--- config.mk ---
export PLATFORM = asap7
export DESIGN_NAME = pipeline_ctrl
export DESIGN_NICKNAME = d
export VERILOG_FILES = /design/src/rtl/pipeline_ctrl.sv
export SDC_FILE = /design/constraint.sdc
export NUM_CORES = 1
export LEC_CHECK = 0
export BUFFER_PORTS_ARGS = -buffer_cell BUFx4_ASAP7_75t_R
export CELL_PAD_IN_SITES_DETAIL_PLACEMENT = 1
export CELL_PAD_IN_SITES_GLOBAL_PLACEMENT = 2
export CORE_MARGIN = 1
export CORE_UTILIZATION = 32
export CORNER = TC
export CTS_CLUSTER_SIZE = 8
export DETAILED_ROUTE_END_ITERATION = 10
export PLACE_DENSITY = 0.84
export SLEW_MARGIN = 0
export SYNTH_ARGS = -nofsm -noshare
export SYNTH_HDL_FRONTEND = slang
export SYNTH_SLANG_ARGS = --single-unit
--- constraint.sdc ---
# times in ps, capacitances in fF
create_clock -name clk -period 300 [get_ports clk]
set_input_delay 60 -clock clk [delete_from_list [all_inputs] [get_ports clk]]
set_output_delay 60 -clock clk [all_outputs]
set_load 2 [all_outputs]
--- src/rtl/pipeline_ctrl.sv ---
// Hazard/stall controller for a 5-stage in-order pipeline: load-use bubbles, branch flushes, MDU hold, halt.
// Enables and zero controls are combinational from state and current inputs; state, MDU counter and stall count are registered.
module pipeline_ctrl #(
    parameter int MDU_CYCLES = 32,
    parameter int CNT_BITS   = 16
) (
    input  logic                clk,
    input  logic                rst_n,
    input  logic                id_valid,
    input  logic [4:0]          id_rs,
    input  logic [4:0]          id_rt,
    input  logic                id_use_rs,
    input  logic                id_use_rt,
    input  logic                id_mdu,
    input  logic                id_syscall,
    input  logic                ex_memread,
    input  logic                ex_valid,
    input  logic [4:0]          ex_rd,
    input  logic                ex_branch_taken,
    output logic                pc_en,
    output logic                if_id_load,
    output logic                if_id_zero,
    output logic                id_ex_zero,
    output logic                halted,
    output logic [CNT_BITS-1:0] stall_cnt
);

    typedef enum logic [1:0] {
        RUN      = 2'd0,
        MDU_WAIT = 2'd1,
        HALT     = 2'd2
    } state_t;

    localparam logic [7:0] MDU_LOAD = 8'(MDU_CYCLES - 1);

    state_t     state;
    state_t     state_nxt;
    logic [7:0] mdu_cnt;
    logic [7:0] mdu_cnt_nxt;
    logic       rs_hit;
    logic       rt_hit;
    logic       load_use;

    assign rs_hit   = id_use_rs && (id_rs == ex_rd);
    assign rt_hit   = id_use_rt && (id_rt == ex_rd);
    assign load_use = id_valid && ex_valid && ex_memread && (ex_rd != 5'd0) && (rs_hit || rt_hit);

    assign halted = (state == HALT);

    // Defaults are the flushed/frozen pattern, which is also what reset must show immediately.
    always_comb begin
        pc_en       = 1'b0;
        if_id_load  = 1'b0;
        if_id_zero  = 1'b1;
        id_ex_zero  = 1'b1;
        state_nxt   = state;
        mdu_cnt_nxt = mdu_cnt;
        if (rst_n) begin
            case (state)
                RUN: begin
                    if (ex_branch_taken) begin
                        pc_en = 1'b1;
                    end else if (load_use) begin
                        if_id_zero = 1'b0;
                    end else if (id_valid && id_syscall) begin
                        if_id_zero = 1'b0;
                        state_nxt  = HALT;
                    end else if (id_valid && id_mdu) begin
                        if_id_zero  = 1'b0;
                        mdu_cnt_nxt = MDU_LOAD;
                        state_nxt   = MDU_WAIT;
                    end else begin
                        pc_en      = 1'b1;
                        if_id_load = 1'b1;
                        if_id_zero = 1'b0;
                        id_ex_zero = 1'b0;
                    end
                end
                MDU_WAIT: begin
                    // EX holds a bubble here, so a taken-branch indication cannot be genuine.
                    if (mdu_cnt != 8'd0) begin
                        if_id_zero  = 1'b0;
                        mdu_cnt_nxt = mdu_cnt - 8'd1;
                    end else begin
                        pc_en      = 1'b1;
                        if_id_load = 1'b1;
                        if_id_zero = 1'b0;
                        id_ex_zero = 1'b0;
                        state_nxt  = RUN;
                    end
                end
                HALT: begin
                    state_nxt = HALT;
                end
                default: begin
                    state_nxt = RUN;
                end
            endcase
        end
    end

    always_ff @(posedge clk or negedge rst_n) begin
        if (!rst_n) begin
            state     <= RUN;
            mdu_cnt   <= 8'd0;
            stall_cnt <= '0;
        end else begin
            state   <= state_nxt;
            mdu_cnt <= mdu_cnt_nxt;
            if (!pc_en && (state != HALT) && (stall_cnt != {CNT_BITS{1'b1}}))
                stall_cnt <= stall_cnt + 1'b1;
        end
    end

endmodule

--- asap7_excerpts/config.mk ---
# Excerpt of asap7/config.mk
# A value set with ?= is a default, which the design's own settings replace.
export DONT_USE_CELLS          = *x1p*_ASAP7* *xp*_ASAP7*
export DONT_USE_CELLS          += SDF* ICG*
export MIN_ROUTING_LAYER       ?= M2
export MIN_CLK_ROUTING_LAYER   ?= M4
export MAX_ROUTING_LAYER       ?= M7
--- asap7_excerpts/tech.lef ---
# Excerpt of asap7/lef/asap7_tech_1x_201209.lef
LAYER M2
  TYPE ROUTING ;
  DIRECTION HORIZONTAL ;
  WIDTH 0.018 ;
  PITCH 0.045 0.036 ;
END M2
LAYER M3
  TYPE ROUTING ;
  DIRECTION VERTICAL ;
  PITCH 0.036 ;
  WIDTH 0.018 ;
END M3
LAYER M4
  TYPE ROUTING ;
  DIRECTION HORIZONTAL ;
  PITCH 0.048 ;
  WIDTH 0.024 ;
END M4
LAYER M5
  TYPE ROUTING ;
  DIRECTION VERTICAL ;
  PITCH 0.048 ;
  WIDTH 0.024 ;
END M5
LAYER M6
  TYPE ROUTING ;
  DIRECTION HORIZONTAL ;
  PITCH 0.064 ;
  WIDTH 0.032 ;
END M6
LAYER M7
  TYPE ROUTING ;
  DIRECTION VERTICAL ;
  PITCH 0.064 ;
  WIDTH 0.032 ;
  TYPE ROUTING ;
  DIRECTION VERTICAL ;
END M7
# Excerpt of asap7/lef/asap7sc7p5t_28_R_1x_220121a.lef
SITE asap7sc7p5t
  CLASS CORE ;
  SIZE 0.054 BY 0.270 ;
END asap7sc7p5t
--- asap7_excerpts/setRC.tcl ---
# Excerpt of asap7/setRC.tcl
# Resistance in kohm and capacitance in fF, per um of wire. Final timing uses extracted values instead.
set_layer_rc -layer M2 -resistance 4.62311E-02 -capacitance 1.84542E-01
set_layer_rc -layer M3 -resistance 3.63251E-02 -capacitance 1.53955E-01
set_layer_rc -layer M4 -resistance 2.03083E-02 -capacitance 1.89434E-01
set_layer_rc -layer M5 -resistance 1.93005E-02 -capacitance 1.71593E-01
set_layer_rc -layer M6 -resistance 1.18619E-02 -capacitance 1.76146E-01
set_layer_rc -layer M7 -resistance 1.25311E-02 -capacitance 1.47030E-01
set_wire_rc -signal -resistance 3.23151E-02 -capacitance 1.73323E-01
set_wire_rc -clock -resistance 5.13971E-02 -capacitance 1.44549E-01
--- asap7_excerpts/cells.lib ---
/* Parts of the Liberty data used for synthesis and timing (excerpt, values as in the source).
   Cells: for some kinds of gate, the type with the most total area after synthesis (run 1). Some
   cells of the worst setup path after synthesis (run 1) are included. Delay tables are given for
   some arcs of that path, cut to the rows and columns near its slews and loads. Where several
   tables fit an arc's edges, the slowest sets its delay; tables that set no delay on this path are
   left out. All files have the units and conditions of the first. Other cells, attributes and
   tables are omitted. */
/* asap7/lib/NLDM/asap7sc7p5t_INVBUF_RVT_TT_nldm_220122.lib.gz */
library (asap7sc7p5t_INVBUF_RVT_TT_nldm_211120) {
  delay_model : table_lookup;
  capacitive_load_unit (1,ff);
  leakage_power_unit : "1pW";
  time_unit : "1ps";
  voltage_unit : "1V";
  input_threshold_pct_fall : 50;
  input_threshold_pct_rise : 50;
  nom_temperature : 25;
  nom_voltage : 0.7;
  output_threshold_pct_fall : 50;
  output_threshold_pct_rise : 50;
  slew_lower_threshold_pct_fall : 10;
  slew_lower_threshold_pct_rise : 10;
  slew_upper_threshold_pct_fall : 90;
  slew_upper_threshold_pct_rise : 90;
  operating_conditions (PVT_0P7V_25C) {
    process : 1;
    temperature : 25;
    voltage : 0.7;
  }
  lu_table_template (delay_template_7x7_x1) {
    variable_1 : input_net_transition;
    variable_2 : total_output_net_capacitance;
  }
  cell (BUFx6f_ASAP7_75t_R) {
    area : 0.1458;
    pin (Y) {
      direction : output;
      function : "A";
      timing () {
        related_pin : "A";
        timing_sense : positive_unate;
        timing_type : combinational;
        cell_rise (delay_template_7x7_x1) {
          index_1 ("40, 80");
          index_2 ("5.76, 11.52");
          values ( \
            "27.1907, 31.4782", \
            "34.1041, 38.4662" \
          );
        }
      }
    }
    pin (A) {
      direction : input;
      capacitance : 1.20287;
    }
  }
  cell (INVx1_ASAP7_75t_R) {
    area : 0.04374;
    leakage_power () {
      value : 51.1588;
    }
    pin (Y) {
      direction : output;
      function : "!A";
    }
    pin (A) {
      direction : input;
      capacitance : 0.619928;
    }
  }
}
/* asap7/lib/NLDM/asap7sc7p5t_OA_RVT_TT_nldm_211120.lib.gz */
library (asap7sc7p5t_OA_RVT_TT_nldm_211120) {
  lu_table_template (delay_template_7x7_x1) {
    variable_1 : input_net_transition;
    variable_2 : total_output_net_capacitance;
  }
  cell (OAI22x1_ASAP7_75t_R) {
    area : 0.1458;
    pin (Y) {
      direction : output;
      function : "(!A1 * !A2) + (!B1 * !B2)";
      timing () {
        related_pin : "B1";
        timing_sense : negative_unate;
        timing_type : combinational;
        when : "(A1 * A2 * !B2)";
        cell_rise (delay_template_7x7_x1) {
          index_1 ("20, 40");
          index_2 ("2.88, 5.76");
          values ( \
            "24.6691, 35.9012", \
            "29.8229, 41.0828" \
          );
        }
      }
    }
    pin (A1) {
      direction : input;
      capacitance : 1.07027;
    }
    pin (A2) {
      direction : input;
      capacitance : 1.2082;
    }
    pin (B1) {
      direction : input;
      capacitance : 0.978748;
    }
    pin (B2) {
      direction : input;
      capacitance : 1.12179;
    }
  }
}
/* asap7/lib/NLDM/asap7sc7p5t_SEQ_RVT_TT_nldm_220123.lib */
library (asap7sc7p5t_SEQ_RVT_TT_nldm_220123) {
  lu_table_template (delay_template_7x7) {
    variable_1 : input_net_transition;
    variable_2 : total_output_net_capacitance;
  }
  cell (DFFASRHQNx1_ASAP7_75t_R) {
    area : 0.37908;
    leakage_power () {
      value : 288.555;
    }
    pin (QN) {
      direction : output;
      function : "IQN";
      timing () {
        related_pin : "CLK";
        timing_sense : non_unate;
        timing_type : rising_edge;
        cell_fall (delay_template_7x7) {
          index_1 ("5, 10, 20");
          index_2 ("2.88, 5.76");
          values ( \
            "67.2161, 80.6453", \
            "68.9454, 82.3745", \
            "72.3062, 85.7377" \
          );
        }
      }
    }
    pin (CLK) {
      direction : input;
      capacitance : 0.462899;
    }
    pin (D) {
      direction : input;
      capacitance : 0.561679;
    }
    pin (RESETN) {
      direction : input;
      capacitance : 0.73979;
    }
    pin (SETN) {
      direction : input;
      capacitance : 1.07945;
    }
    ff (IQN,IQNN) {
      clear : "!SETN";
      clocked_on : "CLK";
      next_state : "!D";
      preset : "!RESETN";
    }
  }
}
/* asap7/lib/NLDM/asap7sc7p5t_SIMPLE_RVT_TT_nldm_211120.lib.gz */
library (asap7sc7p5t_SIMPLE_RVT_TT_nldm_211120) {
  lu_table_template (delay_template_7x7_x1) {
    variable_1 : input_net_transition;
    variable_2 : total_output_net_capacitance;
  }
  cell (OR3x2_ASAP7_75t_R) {
    area : 0.10206;
    pin (Y) {
      direction : output;
      function : "(A) + (B) + (C)";
      timing () {
        related_pin : "C";
        timing_sense : positive_unate;
        timing_type : combinational;
        cell_fall (delay_template_7x7_x1) {
          index_1 ("10, 20");
          index_2 ("2.88, 5.76");
          values ( \
            "40.3225, 46.9183", \
            "42.3487, 48.9779" \
          );
        }
      }
    }
    pin (A) {
      direction : input;
      capacitance : 0.59146;
    }
    pin (B) {
      direction : input;
      capacitance : 0.551112;
    }
    pin (C) {
      direction : input;
      capacitance : 0.58047;
    }
  }
  cell (XNOR2x1_ASAP7_75t_R) {
    area : 0.17496;
    pin (Y) {
      direction : output;
      function : "(A * B) + (!A * !B)";
      timing () {
        related_pin : "B";
        timing_sense : positive_unate;
        timing_type : combinational;
        when : "A";
        cell_rise (delay_template_7x7_x1) {
          index_1 ("20, 40, 80");
          index_2 ("0.72, 1.44");
          values ( \
            "22.8288, 24.8575", \
            "26.5616, 28.6793", \
            "32.2689, 34.4642" \
          );
        }
      }
    }
    pin (A) {
      direction : input;
      capacitance : 1.51956;
    }
    pin (B) {
      direction : input;
      capacitance : 1.51635;
    }
  }
  cell (XNOR2x2_ASAP7_75t_R) {
    area : 0.16038;
    leakage_power () {
      value : 236.537;
    }
    pin (Y) {
      direction : output;
      function : "(A * B) + (!A * !B)";
    }
    pin (A) {
      direction : input;
      capacitance : 0.972655;
    }
    pin (B) {
      direction : input;
      capacitance : 0.940348;
    }
  }
}
### Word-level counts from Yosys, hierarchy flattened

Cells that the tools add are included.

* equal/unequal tests: 13
* reductions and logical operators: 18
* muxes and demuxes: 32
* add/subtract/negate cells: 2

Operators by type and width (count)
* 8-bit two-way mux: 5
* 16-bit by 1-bit adder with 16-bit output, second input constant: 1
* 1-bit two-way mux: 16
* 16-bit inequality test, second input constant: 1
* 8-bit case mux with 2 select lines: 1
* 2-bit inequality test, second input constant: 7
* 5-bit == test: 2
* 1-bit logical AND: 10
* 2-bit two-way mux: 5
* 1-bit case mux with 2 select lines: 4
* 8-bit nonzero test: 1
* 8-bit by 1-bit subtractor with 8-bit output, second input constant: 1
* 7-bit AND reduction: 1
* 2-bit case mux with 3 select lines: 1
* 5-bit AND reduction: 1
* 5-bit nonzero test: 1
* 3-bit inequality test, second input constant: 1
* 2-bit by 1-bit == test with 1-bit output, second input constant: 1
* 2-bit == test, second input constant: 1
* 2-bit logical NOT: 1
* 2-bit nonzero test: 1
* 1-bit logical NOT: 1
* 1-bit logical OR: 1

* bits of input ports: 25
* flip-flop bits (word level): 26
* output and inout port bits: 21
* logic and storage cells: 68

### Depth between registers and ports, before layout

Gate-level depths: netlist (run 1).

* depth in word-level cells: 11
* mapped depth: 9
* mapped depth without buffers: 6

### Least setup slack after synthesis (run 1)

Ideal clock, no wire load.

* kind: reg-to-reg
* start point: register stall_cnt[0]
* end point: register stall_cnt[1]
* stages on the path, launching flop included: 8
* period minus slack after synthesis: 319.1 ps
* arrival time: 292.3 ps
* data required time: 273.2 ps
* buffers on the path: 1
* setup time: 26.8 ps
* path slack: -19.1 ps
* cell sequence: DFFASRHQNx1 OR3x1 OR3x1 OR3x2 OAI22x1 BUFx6f OR3x1 XNOR2x1

* longest elaborated chain between the ends: 2

Ends and longest elaborated chain
* start: declaration: line 25 `output logic [CNT_BITS-1:0] stall_cnt`
* start signal: assignment: line 111 `stall_cnt <= stall_cnt + 1'b1;`
* parallel branches: the longest is 2 deep, another holds 16-bit by 1-bit adder with 16-bit output

Parallel ways; which one is timed is not known.
A chain may end at the register's enable or synchronous reset.

### Worst setup path after layout (run 1)

* start point: register state[0]
* end point: output pc_en

* longest elaborated chain between the ends: 3

Ends and longest elaborated chain
* start: declaration: line 36 `state_t state;`
* start signal: assignment: line 108 `state <= state_nxt;`
* 2-bit by 1-bit == test with 1-bit output / 2-bit logical NOT (equally long branches): line 59 `case (state)`
* 1-bit case mux with 2 select lines (*): line 59
* 1-bit two-way mux (*): line 58 `if (rst_n) begin`
* end: declaration: line 20 `output logic pc_en,`

Mark *: on every way between the ends. The rest lies on a longest branch, timed or not.

### Use of the excerpt's cells after synthesis (run 1)

Instances and area
* DFFASRHQNx1: count 26, total area 9.856 um2
* XNOR2x2: count 14, total area 2.245 um2
* XNOR2x1: count 10, total area 1.750 um2
* INVx1: count 34, total area 1.487 um2
* BUFx6f: count 3, total area 0.437 um2
* OAI22x1: count 1, total area 0.146 um2
* OR3x2: count 1, total area 0.102 um2
* types not in the excerpt (25): count 103, total area 10.600 um2
* total: count 192, total area 26.623 um2

### Worst setup path after synthesis (run 1), arc by arc

Ideal clock, no wire load.

* kind: reg-to-reg
* launch clock arrival: 0.0 ps

Arc by arc
* DFFASRHQNx1: timing arc CLK -> QN, transitions rise -> fall, slew at the input 0.0 ps, fanout 5, load capacitance 3.64 fF, cell delay 69.0 ps, output arrival 69.0 ps
* OR3x1: timing arc A -> Y, transitions fall -> fall, slew at the input 43.0 ps, fanout 3, load capacitance 1.65 fF, cell delay 40.3 ps, output arrival 109.3 ps
* OR3x1: timing arc C -> Y, transitions fall -> fall, slew at the input 18.9 ps, fanout 3, load capacitance 1.68 fF, cell delay 35.5 ps, output arrival 144.9 ps
* OR3x2: timing arc C -> Y, transitions fall -> fall, slew at the input 18.7 ps, fanout 7, load capacitance 4.07 fF, cell delay 44.8 ps, output arrival 189.7 ps
* OAI22x1: timing arc B1 -> Y, transitions fall -> rise, slew at the input 23.7 ps, fanout 6, load capacitance 3.79 fF, cell delay 29.2 ps, output arrival 218.9 ps
* BUFx6f: timing arc A -> Y, transitions rise -> rise, slew at the input 45.5 ps, fanout 10, load capacitance 5.88 fF, cell delay 28.2 ps, output arrival 247.1 ps
* OR3x1: timing arc C -> Y, transitions rise -> rise, slew at the input 14.1 ps, fanout 2, load capacitance 1.99 fF, cell delay 22.7 ps, output arrival 269.7 ps
* XNOR2x1: timing arc B -> Y, transitions rise -> rise, slew at the input 21.1 ps, fanout 1, load capacitance 0.56 fF, cell delay 22.6 ps, output arrival 292.3 ps

* arrival time: 292.3 ps
* data required time: 273.2 ps
* path slack: -19.1 ps

==> out/results.tsv, run 1 <==
metric	value	unit
core-area	80.8	um^2
ys_seq_elements	26	
final_common_cell	BUFx3	
dr_total_vias	2221	
violations	negative setup slack	
yosysUniqueCellTypes	32	
die_area	124	um^2
synth_flop_cell	DFFASRHQNx1	
setup_viol	22	
multi_input_comb_area	14.6	um^2
switching_share	0.365	
synth-compound-area-share	0.136	
ys_seq_area_frac	0.370	
avgViaCountPerCell	5.95	
outcome	complete, but fails checks	
cp_slowest_cell	DFFASRHQNx1	
fin_crit	336	ps
end_kind	output pin	
slew_headroom	0.768	
cts.sinks	26	
grt_pass1_vias	2130	
syn_area	26.6	um^2
cp_max_fo	5	
fmax	2980	MHz
p_leak	34.3	nW
drtPass1Iterations	2	
vdd_ir_drop_max	4.43	mV
fin_util	0.478	
synthAdderAreaFrac	0	
dieWidth	11.1	um
wire_per_inst	1.66	um
required	240	ps
fp-row-count	33	
synthXorXnorAreaFrac	0.150	
nets	334	
area_growth	45.1	%
synth_comb_area_leader	simple AND/OR/NAND/NOR gates	
diodes	0	
synthSimpleGateAreaFrac	0.251	
clkSlewWorstSetupHoldPaths	41	ps
grt-ovfl-total	0	
critPathKind	register to output pin	
routabilityCongestion	0.529	
fin_worst_skew	4.78	ps
cts_tree	done	
layout_setup_ws	-35.8	ps
dp_slack	-28.3	ps
routed_wl	619	um
p_switching	0.207	mW
cts-root-buf	BUFx2	
io_pins	46	
layout_worst_path_cycle_share	1.12	
worst_slew_pin_slew	74.3	ps
final_area	38.6	um^2
route.detailed.drc	0	
cts_buffers	3	
hold_viol_final	0	
grt_first_pass_wirelength	995	um
slowest_delay	82	ps
final.fill_count	547	
finalMaxSlewViolations	0	
yosysTopAreaCell	DFFASRHQNx1	
final_cell_mix	BUFx3 (42), BUFx4 (40), INVx1 (33), DFFASRHQNx1 (26), TIEHIx1 (26)	
combPwrFrac	0.597	
finalNonFillerCells	373	
postSynthAreaPerCell	0.139	um^2
p_clk_frac	0.071	
track_usage	0.0612	
place_inst	346	
htree_levels	1	
p_per_area	14700	mW/mm^2
clkLatencyLatePin	50	ps
syn_inst	192	
grt_max_degree	26	
regArea	9.86	um^2
clock_path_buffers	2	
arrival	276	ps
dp_hpwl	461	um
hold_path.class	primary input to asynchronous set/reset pin	
rsz0062_at_grt	yes	
path_cells	INVx1 -> AND4x1 -> OR3x1 -> OA211x2 -> BUFx6f	
max_cap_violations	0	
ant_nets	0	
synth_top_area_frac	0.370	
postPlaceCellArea	35.6	um^2
dr.first_iter.drc_count	34	
synth_area_leaders	DFFASRHQNx1 (37%), XNOR2x2 (8.4%), XNOR2x1 (6.6%)	
die_height	11.1	um
drive_gt1_frac	0.463	
start_util	0.329	
power_frac_seq	0.333	
synth_warnings	1	
async_reset_ff_frac	1.00	
p_int	0.360	mW
numPortBuffers	45	
start_kind	register	
## flip-flops by register name, indices dropped and copies added, names as in the netlist
name,count
mdu_cnt,8
state,2
stall_cnt,16
## cells in the mapped netlist (all sizes together) (4+ instances only)
cell        n
OA21        7
OAI21       4
DFFASRHQN  26
BUF         7
OR5         5
OR4        10
NOR2        4
NAND2       6
INV        34
OR3        15
AND3        5
OA211       5
AND4       11
XNOR2      24
AND2       10
## critical path, delay by kind of cell, from the launching register on
kind / cells / cell delay (ps)
DFF: 1 / 82
buffers and inverters: 2 / 42
and+or+nand+nor: 2 / 55
AOI/OAI and AO/OA: 1 / 45
## cells by family (layout without fill, tap and decap cells)
logic type	Yosys count	in the layout
AO/OA/AOI/OAI	30	30
XOR/XNOR	24	24
buffers and inverters	41	131
flip-flops	26	26
other	1	26
AND/OR/NAND/NOR	70	70
## stage by stage
stage	total power [mW]	hold WS, ps	setup TNS [ps]
2_1_floorplan	0.371	38.8	-156
3_3_place_gp	0.485	61.4	-259
3_5_place_dp	0.488	60.1	-300
4_1_cts	0.547	0.618	-229
5_1_grt	0.591	14.8	-622
6_report	0.567	17.2	-370
## cell type report
type | count | share of cell area
tap | 66 | 0.0498
inverter | 34 | 0.0396
timing repair buffer | 94 | 0.243
tie | 26 | 0.0294
clock buffer | 3 | 0.00566
multi-input combinational | 124 | 0.378
sequential | 26 | 0.255
## power by group through the flow
| stage | Sequential, mW | Combinational (mW) | Clock (mW) |
|---|---|---|---|
| 2_1_floorplan | 0.202 | 0.169 | 0 |
| 3_3_place_gp | 0.195 | 0.290 | 0 |
| 3_5_place_dp | 0.195 | 0.293 | 0 |
| 4_1_cts | 0.189 | 0.317 | 0.0416 |
| 5_1_grt | 0.192 | 0.355 | 0.0443 |
| 6_report | 0.189 | 0.338 | 0.0402 |
## layer usage
| layer | global-route usage | vias to the layer above | wire (um) |
|---|---|---|---|
| M4 | 0.0160 | 30 | 46 |
| M6 | 0 | 0 | 0 |
| M3 | 0.125 | 133 | 313 |
| M5 | 0.0132 | 0 | 22 |
| M1 | - | 847 | - |
| M7 | 0 | - | 0 |
| M2 | 0.143 | 1211 | 236 |
## repair_timing
| action | CTS | global route |
|---|---|---|
| cloned | 1 | 1 |
| gates resized for setup | 12 | 9 |
| hold buffers | 0 | 1 |
| endpoints found under the setup margin | 23 | 28 |
| pin swaps | 21 | 19 |
| setup buffers | 16 | 8 |
| hold endpoints to repair | 0 | 1 |
## path summary, 6_finish.rpt
kind	start	endpoint	slack, ps	cells past startpoint
min reg2reg	stall_cnt[15]	stall_cnt[15]	58	1
min	rst_n	state[0]	17	2
max reg2reg	state[0]	stall_cnt[11]	-32	8
max	state[0]	pc_en	-36	5
min in group clk	stall_cnt[15]	stall_cnt[15]	58	1
max in group asynchronous	rst_n	stall_cnt[15]	214	3
No activity file was read; power rests on OpenSTA's default activity.
==> run 2, diff against run 1 <==
--- a/config.mk
+++ b/config.mk
@@ -8,12 +8,12 @@
 export BUFFER_PORTS_ARGS = -buffer_cell BUFx4_ASAP7_75t_R
 export CELL_PAD_IN_SITES_DETAIL_PLACEMENT = 1
 export CELL_PAD_IN_SITES_GLOBAL_PLACEMENT = 2
-export CORE_MARGIN = 1
 export CORE_UTILIZATION = 32
 export CORNER = TC
 export CTS_CLUSTER_SIZE = 8
 export DETAILED_ROUTE_END_ITERATION = 10
 export PLACE_DENSITY = 0.84
+export SETUP_SLACK_MARGIN = 10.0
 export SLEW_MARGIN = 0
 export SYNTH_ARGS = -nofsm -noshare
 export SYNTH_HDL_FRONTEND = slang
==> run 2 against run 1 <==
Compared with the run above:
- sequential share of layout area is 0.28 points higher
- sequential power hardly changed
- largest cell class unchanged
- clock skew is 0.45 ps lower
- clock power is 1% higher
- hold slack worse by 1.8 ps
- the run still ends with negative setup slack unresolved
==> out/results.tsv, run 2 (same netlist as run 1, synthesis figures left out) <==
metric	value	unit	change
cts_tree	done		
fin_crit	334	ps	-1.32 ps
route.detailed.drc	0		unchanged
dr_total_vias	2151		-3.2%
outcome	complete, but fails checks		
routed_wl	612	um	-1.1%
cts.sinks	26		unchanged
grt-ovfl-total	0		unchanged
die_height	11.1	um	unchanged
worst_slew_pin_slew	73.1	ps	-1.13 ps
ant_nets	0		unchanged
largest_reg_flops	16		unchanged
grt_max_degree	24		-7.7%
regMostFlops	stall_cnt		
clkLatencyLatePin	51	ps	about the same
final_cell_mix	BUFx3 (40), BUFx4 (40), INVx1 (33), DFFASRHQNx1 (26), TIEHIx1 (26)		
whs	15.4	ps	-1.79 ps
rsz0062_at_grt	yes		
hold_path.class	primary input to asynchronous set/reset pin		
vdd_ir_drop_max	3.95	mV	-11%
end_kind	output pin		
arrival	274	ps	about the same
layout_setup_ws	-34.5	ps	+1.32 ps
area_growth	43.5	%	
path_cells	INVx1 -> AND4x1 -> OR3x1 -> OA211x2 -> BUFx6f		
htree_levels	1		unchanged
setup_viol	22		unchanged
drtPass1Iterations	2		unchanged
critPathKind	register to output pin		
final.fill_count	542		-0.91%
cp_max_fo	5		unchanged
max_cap_violations	0		unchanged
violations	negative setup slack		
p_leak	33.2	nW	-3.3%
finalNonFillerCells	370		-0.80%
nets	331		-0.90%
top_layer	M5		
cts-root-buf	BUFx2		
p_per_area	14700	mW/mm^2	-0.22%
drive_gt1_frac	0.461		-0.00201
wl_m3	322	um	+2.9%
wl_m2	234	um	-0.85%
hold_viol_final	0		unchanged
avgViaCountPerCell	5.81		-2.4%
grt_first_pass_wirelength	954	um	-4.1%
fp-row-count	33		unchanged
slowest_delay	86	ps	+4 ps
required	240	ps	about the same
cts_buffers	3		unchanged
start_kind	register		
rrSetupSlack	-31	ps	about the same
wire_per_inst	1.65	um	-0.33%
finalMaxSlewViolations	0		unchanged
wl_m4	30	um	-35%
track_usage	0.0595		-0.00165
fin_worst_skew	4.33	ps	-0.448 ps
grt_pass1_vias	2167		+1.7%
dieWidth	11.1	um	unchanged
io_pins	46		unchanged
reg_top3	stall_cnt: 16 flops, mdu_cnt: 8 flops, state: 2 flops		
numPortBuffers	45		unchanged
dr.first_iter.drc_count	41		+21%
dp_hpwl	470	um	+1.8%
core-area	80.8	um^2	unchanged
cp_slowest_cell	DFFASRHQNx1		
total_power	0.560	mW	-1.3%
clock_path_buffers	2		unchanged
slew_headroom	0.771		+0.00352
layout_worst_path_cycle_share	1.11		-0.00439
critPathTopFamily	flip-flops		
clkSlewWorstSetupHoldPaths	43	ps	about the same
routabilityCongestion	0.523		-1.2%
diodes	0		unchanged
path_buf_inv	2		unchanged
fmax	2990	MHz	+0.39%
die_area	124	um^2	unchanged
start_util	0.329		unchanged
place_inst	348		+0.58%
==> run 2: cell types whose count changed in the layout (fill, tap and decap cells not counted), sizes merged <==
| cell | previous run | this run |
|---|---|---|
| BUF | 97 | 94 |
==> run 2: per-layer routing <==
layer	up-vias	global-route usage
M2	1182	0.127
M7	-	0
M3	95	0.132
M4	32	0.0124
M1	842	-
M5	0	0.0153
M6	0	0
==> run 2: metrics by stage <==
step                setup TNS [ps]  utilization  instance area (um^2)  setup slack (ps)
floorplan                     -156            -                  27.7             -18.3
finish                        -362        0.473                  38.2             -34.5
global route                  -606        0.473                  38.2             -46.5
global placement              -284        0.443                  35.8             -31.0
detailed placement            -322        0.443                  35.8             -36.6
CTS                           -377        0.461                  37.3             -36.7
==> run 2: what timing repair did <==
item / CTS / global route
pin swaps: 12 / 16
setup buffers: 9 / 12
resized for setup: 10 / 5
endpoints found under the setup margin: 28 / 29
hold buffers: 1 / 0
hold endpoints to repair: 1 / 0
gates cloned: 0 / 1
==> run 2: area by class of cell <==
class	instances	area [um^2]	share of cell area
Tie cell	26	1.14	0.0298
Clock buffer	3	0.219	0.00572
Multi-Input combinational cell	124	14.6	0.381
Tap cell	66	1.92	0.0504
Timing Repair Buffer	91	9.03	0.236
Sequential cell	26	9.86	0.258
Inverter	34	1.50	0.0393
==> run 2: path summary, 6_finish.rpt <==
| path | startpoint | end | cells past startpoint |
|---|---|---|---|
| max reg2reg | state[0] | stall_cnt[8] | 8 |
| min | rst_n | stall_cnt[12] | 2 |
| min reg2reg | stall_cnt[15] | stall_cnt[15] | 1 |
| max | state[0] | pc_en | 5 |
| min in group clk | stall_cnt[15] | stall_cnt[15] | 1 |
| max in group asynchronous | rst_n | stall_cnt[2] | 3 |
==> run 2: power by group <==
group	switching, mW	total (mW)	internal, mW
Clock	0.0303	0.0408	0.0105
Combinational	0.145	0.330	0.185
Sequential	0.0290	0.189	0.160
Total	0.205	0.560	0.355
==> run 3, diff against run 2 <==
--- a/config.mk
+++ b/config.mk
@@ -5,10 +5,12 @@
 export SDC_FILE = /design/constraint.sdc
 export NUM_CORES = 1
 export LEC_CHECK = 0
+export ABC_AREA = 1
+export ABC_CLOCK_PERIOD_IN_PS = 300
 export BUFFER_PORTS_ARGS = -buffer_cell BUFx4_ASAP7_75t_R
 export CELL_PAD_IN_SITES_DETAIL_PLACEMENT = 1
 export CELL_PAD_IN_SITES_GLOBAL_PLACEMENT = 2
-export CORE_UTILIZATION = 32
+export CORE_UTILIZATION = 33
 export CORNER = TC
 export CTS_CLUSTER_SIZE = 8
 export DETAILED_ROUTE_END_ITERATION = 10
==> run 3 against run 2 <==
Compared with the run above:
- the run still ends with negative setup slack unresolved
- critical endpoint is now if_id_load
- register-to-register slack improved by 25 ps
- die area rose by 18%
- synthesized cell count rose by 32%
- hold slack got worse by 1.5 ps
- design area rose by 20%
- utilization rose by 0.13 points
- sequential power fell by 22%
- largest power group unchanged
==> out/results.tsv, run 3 <==
metric	value	unit	change
fin_util	0.474		+0.00126
start_util	0.345		+0.0152
finalNonFillerCells	442		+19%
synth_area_leaders	DFFASRHQNx1 (29%), OAI21x1 (19%), XOR2x2 (10%)		
postPlaceCellArea	43.9	um^2	+23%
cts_tree	done		
wire_per_inst	1.55	um	-6.4%
synth.most_common_cell	OAI21x1		
grt_max_degree	23		-4.2%
synth_top_area_frac	0.295		-0.0757
cts-root-buf	BUFx2		
hold_viol_final	0		unchanged
synthXorXnorAreaFrac	0.158		+0.00812
clock_path_buffers	2		unchanged
end_kind	output pin		
grt-ovfl-total	0		unchanged
io_pins	46		unchanged
track_usage	0.0610		+0.00143
synth-compound-area-share	0.237		+0.101
dp_slack	-10.1	ps	+26.5 ps
layout_worst_path_cycle_share	1.17		+0.0545
place_inst	426		+22%
reg_top3	stall_cnt: 16 flops, mdu_cnt: 8 flops, state: 2 flops		
p_per_area	13800	mW/mm^2	-6.0%
regMostFlops	stall_cnt		
finalMaxSlewViolations	0		unchanged
routabilityCongestion	0.513		-1.8%
final_common_cell	OAI21x1		
cts_buffers	3		unchanged
setup_tns	-177	ps	+185 ps
required	240	ps	about the same
dieWidth	12.1	um	+8.5%
synth_flop_cell	DFFASRHQNx1		
diodes	0		unchanged
setup_viol	14		-36%
vdd_ir_drop_max	4.32	mV	+9.3%
synthSimpleGateAreaFrac	0.226		-0.0247
p_leak	38.0	nW	+15%
drive_gt1_frac	0.414		-0.0470
htree_levels	1		unchanged
largest_reg_flops	16		unchanged
arrival	291	ps	+16 ps
grt_first_pass_wirelength	1.18	mm	+24%
die_area	146	um^2	+18%
synth_warnings	1		unchanged
critPathKind	register to output pin		
synth_common_cells	OAI21x1 (54), INVx1 (41), DFFASRHQNx1 (26), NOR2x1 (23), XOR2x2 (21)		
nets	396		+20%
violations	negative setup slack		
grt_pass1_vias	2547		+18%
routed_wl	684	um	+12%
dr.first_iter.drc_count	25		-39%
max_cap_violations	0		unchanged
cts.sinks	26		unchanged
fin_crit	351	ps	+16.3 ps
avgViaCountPerCell	5.48		-5.7%
core-area	97.1	um^2	+20%
fmax	2850	MHz	-4.7%
rsz0062_at_grt	yes		
syn_inst	253		+32%
final_cell_mix	OAI21x1 (54), BUFx4 (42), BUFx3 (41), INVx1 (39)		
worst_slew_pin_slew	71.5	ps	-1.66 ps
fp-row-count	36		+9.1%
ant_nets	0		unchanged
synthAdderAreaFrac	0		unchanged
synth_comb_area_leader	compound AO/OA/AOI/OAI gates		
area_growth	37.6	%	
start_kind	register		
dp_hpwl	587	um	+25%
postSynthAreaPerCell	0.132	um^2	-4.6%
route.detailed.drc	0		unchanged
clkSlewWorstSetupHoldPaths	45	ps	+3 ps
final_area	46.0	um^2	+20%
yosysUniqueCellTypes	25		-22%
ys_seq_elements	26		unchanged
layout_setup_ws	-50.8	ps	-16.3 ps
clkLatencyLatePin	52	ps	about the same
syn_area	33.5	um^2	+26%
async_reset_ff_frac	1.00		unchanged
yosysTopAreaCell	DFFASRHQNx1		
dr_total_vias	2422		+13%
drtPass1Iterations	3		+1
numPortBuffers	45		unchanged
die_height	12.1	um	+8.5%
fin_worst_skew	5.12	ps	+0.793 ps
cp_max_fo	3		-2
ys_seq_area_frac	0.295		-0.0757
slew_headroom	0.777		+0.00518
hold_path.class	primary input to asynchronous set/reset pin		
outcome	complete, but fails checks		
## run 3: area by class of cell
type | count | area, um^2
tie | 26 | 1.14
timing repair buffer | 94 | 9.32
inverter | 44 | 2.01
multi-input combinational | 176 | 21.2
tap | 72 | 2.10
fill | 662 | 51.1
clock buffer | 4 | 0.394
sequential | 26 | 9.86
## run 3: cells by family after synthesis
logic type                after synthesis
buffers and inverters                  50
and+or+nand+nor                        73
other                                   1
AOI/OAI and AO/OA                      70
xor gates and xnor gates               33
DFF                                    26
## run 3: critical path: stages, from the launching register on
cell and delay [ps]:
DFFASRHQNx1 79, NAND2x2 25, NOR2x2 17, NAND3x2 17, NOR3x1 25, NAND2x1 16, INVx1 12, OAI21x1 15
INVx1 11, BUFx4f 19
## run 3: per-stage QoR
stage / total power, mW / hold slack, ps
final: 0.634 / 13.9
after global routing: 0.663 / 12.0
after CTS: 0.632 / 12.6
after detailed placement: 0.553 / 56.1
after global placement: 0.548 / 55.4
after floorplan: 0.442 / 38.8
## run 3: repair_timing
action / in CTS / in global routing
setup buffers: 8 / 2
hold buffers: 1 / 0
pin swaps: 17 / 4
gates cloned: 1 / 0
resized for setup: 17 / 5
setup endpoints to repair: 11 / 21
endpoints found under the hold margin: 4 / 0
## run 3: path summary, 6_finish.rpt
| kind | cells past startpoint | startpoint | slack, ps | end |
|---|---|---|---|---|
| min | 2 | rst_n | 14 | mdu_cnt[3] |
| max reg2reg | 11 | mdu_cnt[1] | -6 | stall_cnt[7] |
| min in group clk | 4 | id_syscall | 41 | state[0] |
| max in group asynchronous | 3 | rst_n | 218 | stall_cnt[6] |
| max | 9 | mdu_cnt[1] | -51 | if_id_load |
| min reg2reg | 1 | stall_cnt[15] | 55 | stall_cnt[15] |
## run 3: report_power, final
group	internal, mW	switching [mW]
sequential	0.122	0.0265
combinational	0.205	0.227
clock	0.0216	0.0323
total	0.349	0.285
## run 3: metal layers
metal  vias up  wire (um)  part of all wire  global-route usage
M7           -          0                 0                   0
M6           0          0                 0                   0
M5           0         20             0.029              0.0160
M4          20         42             0.061              0.0160
M3          78        353              0.52               0.133
M2        1320        269              0.39               0.130
M1        1004          -                 -                   -
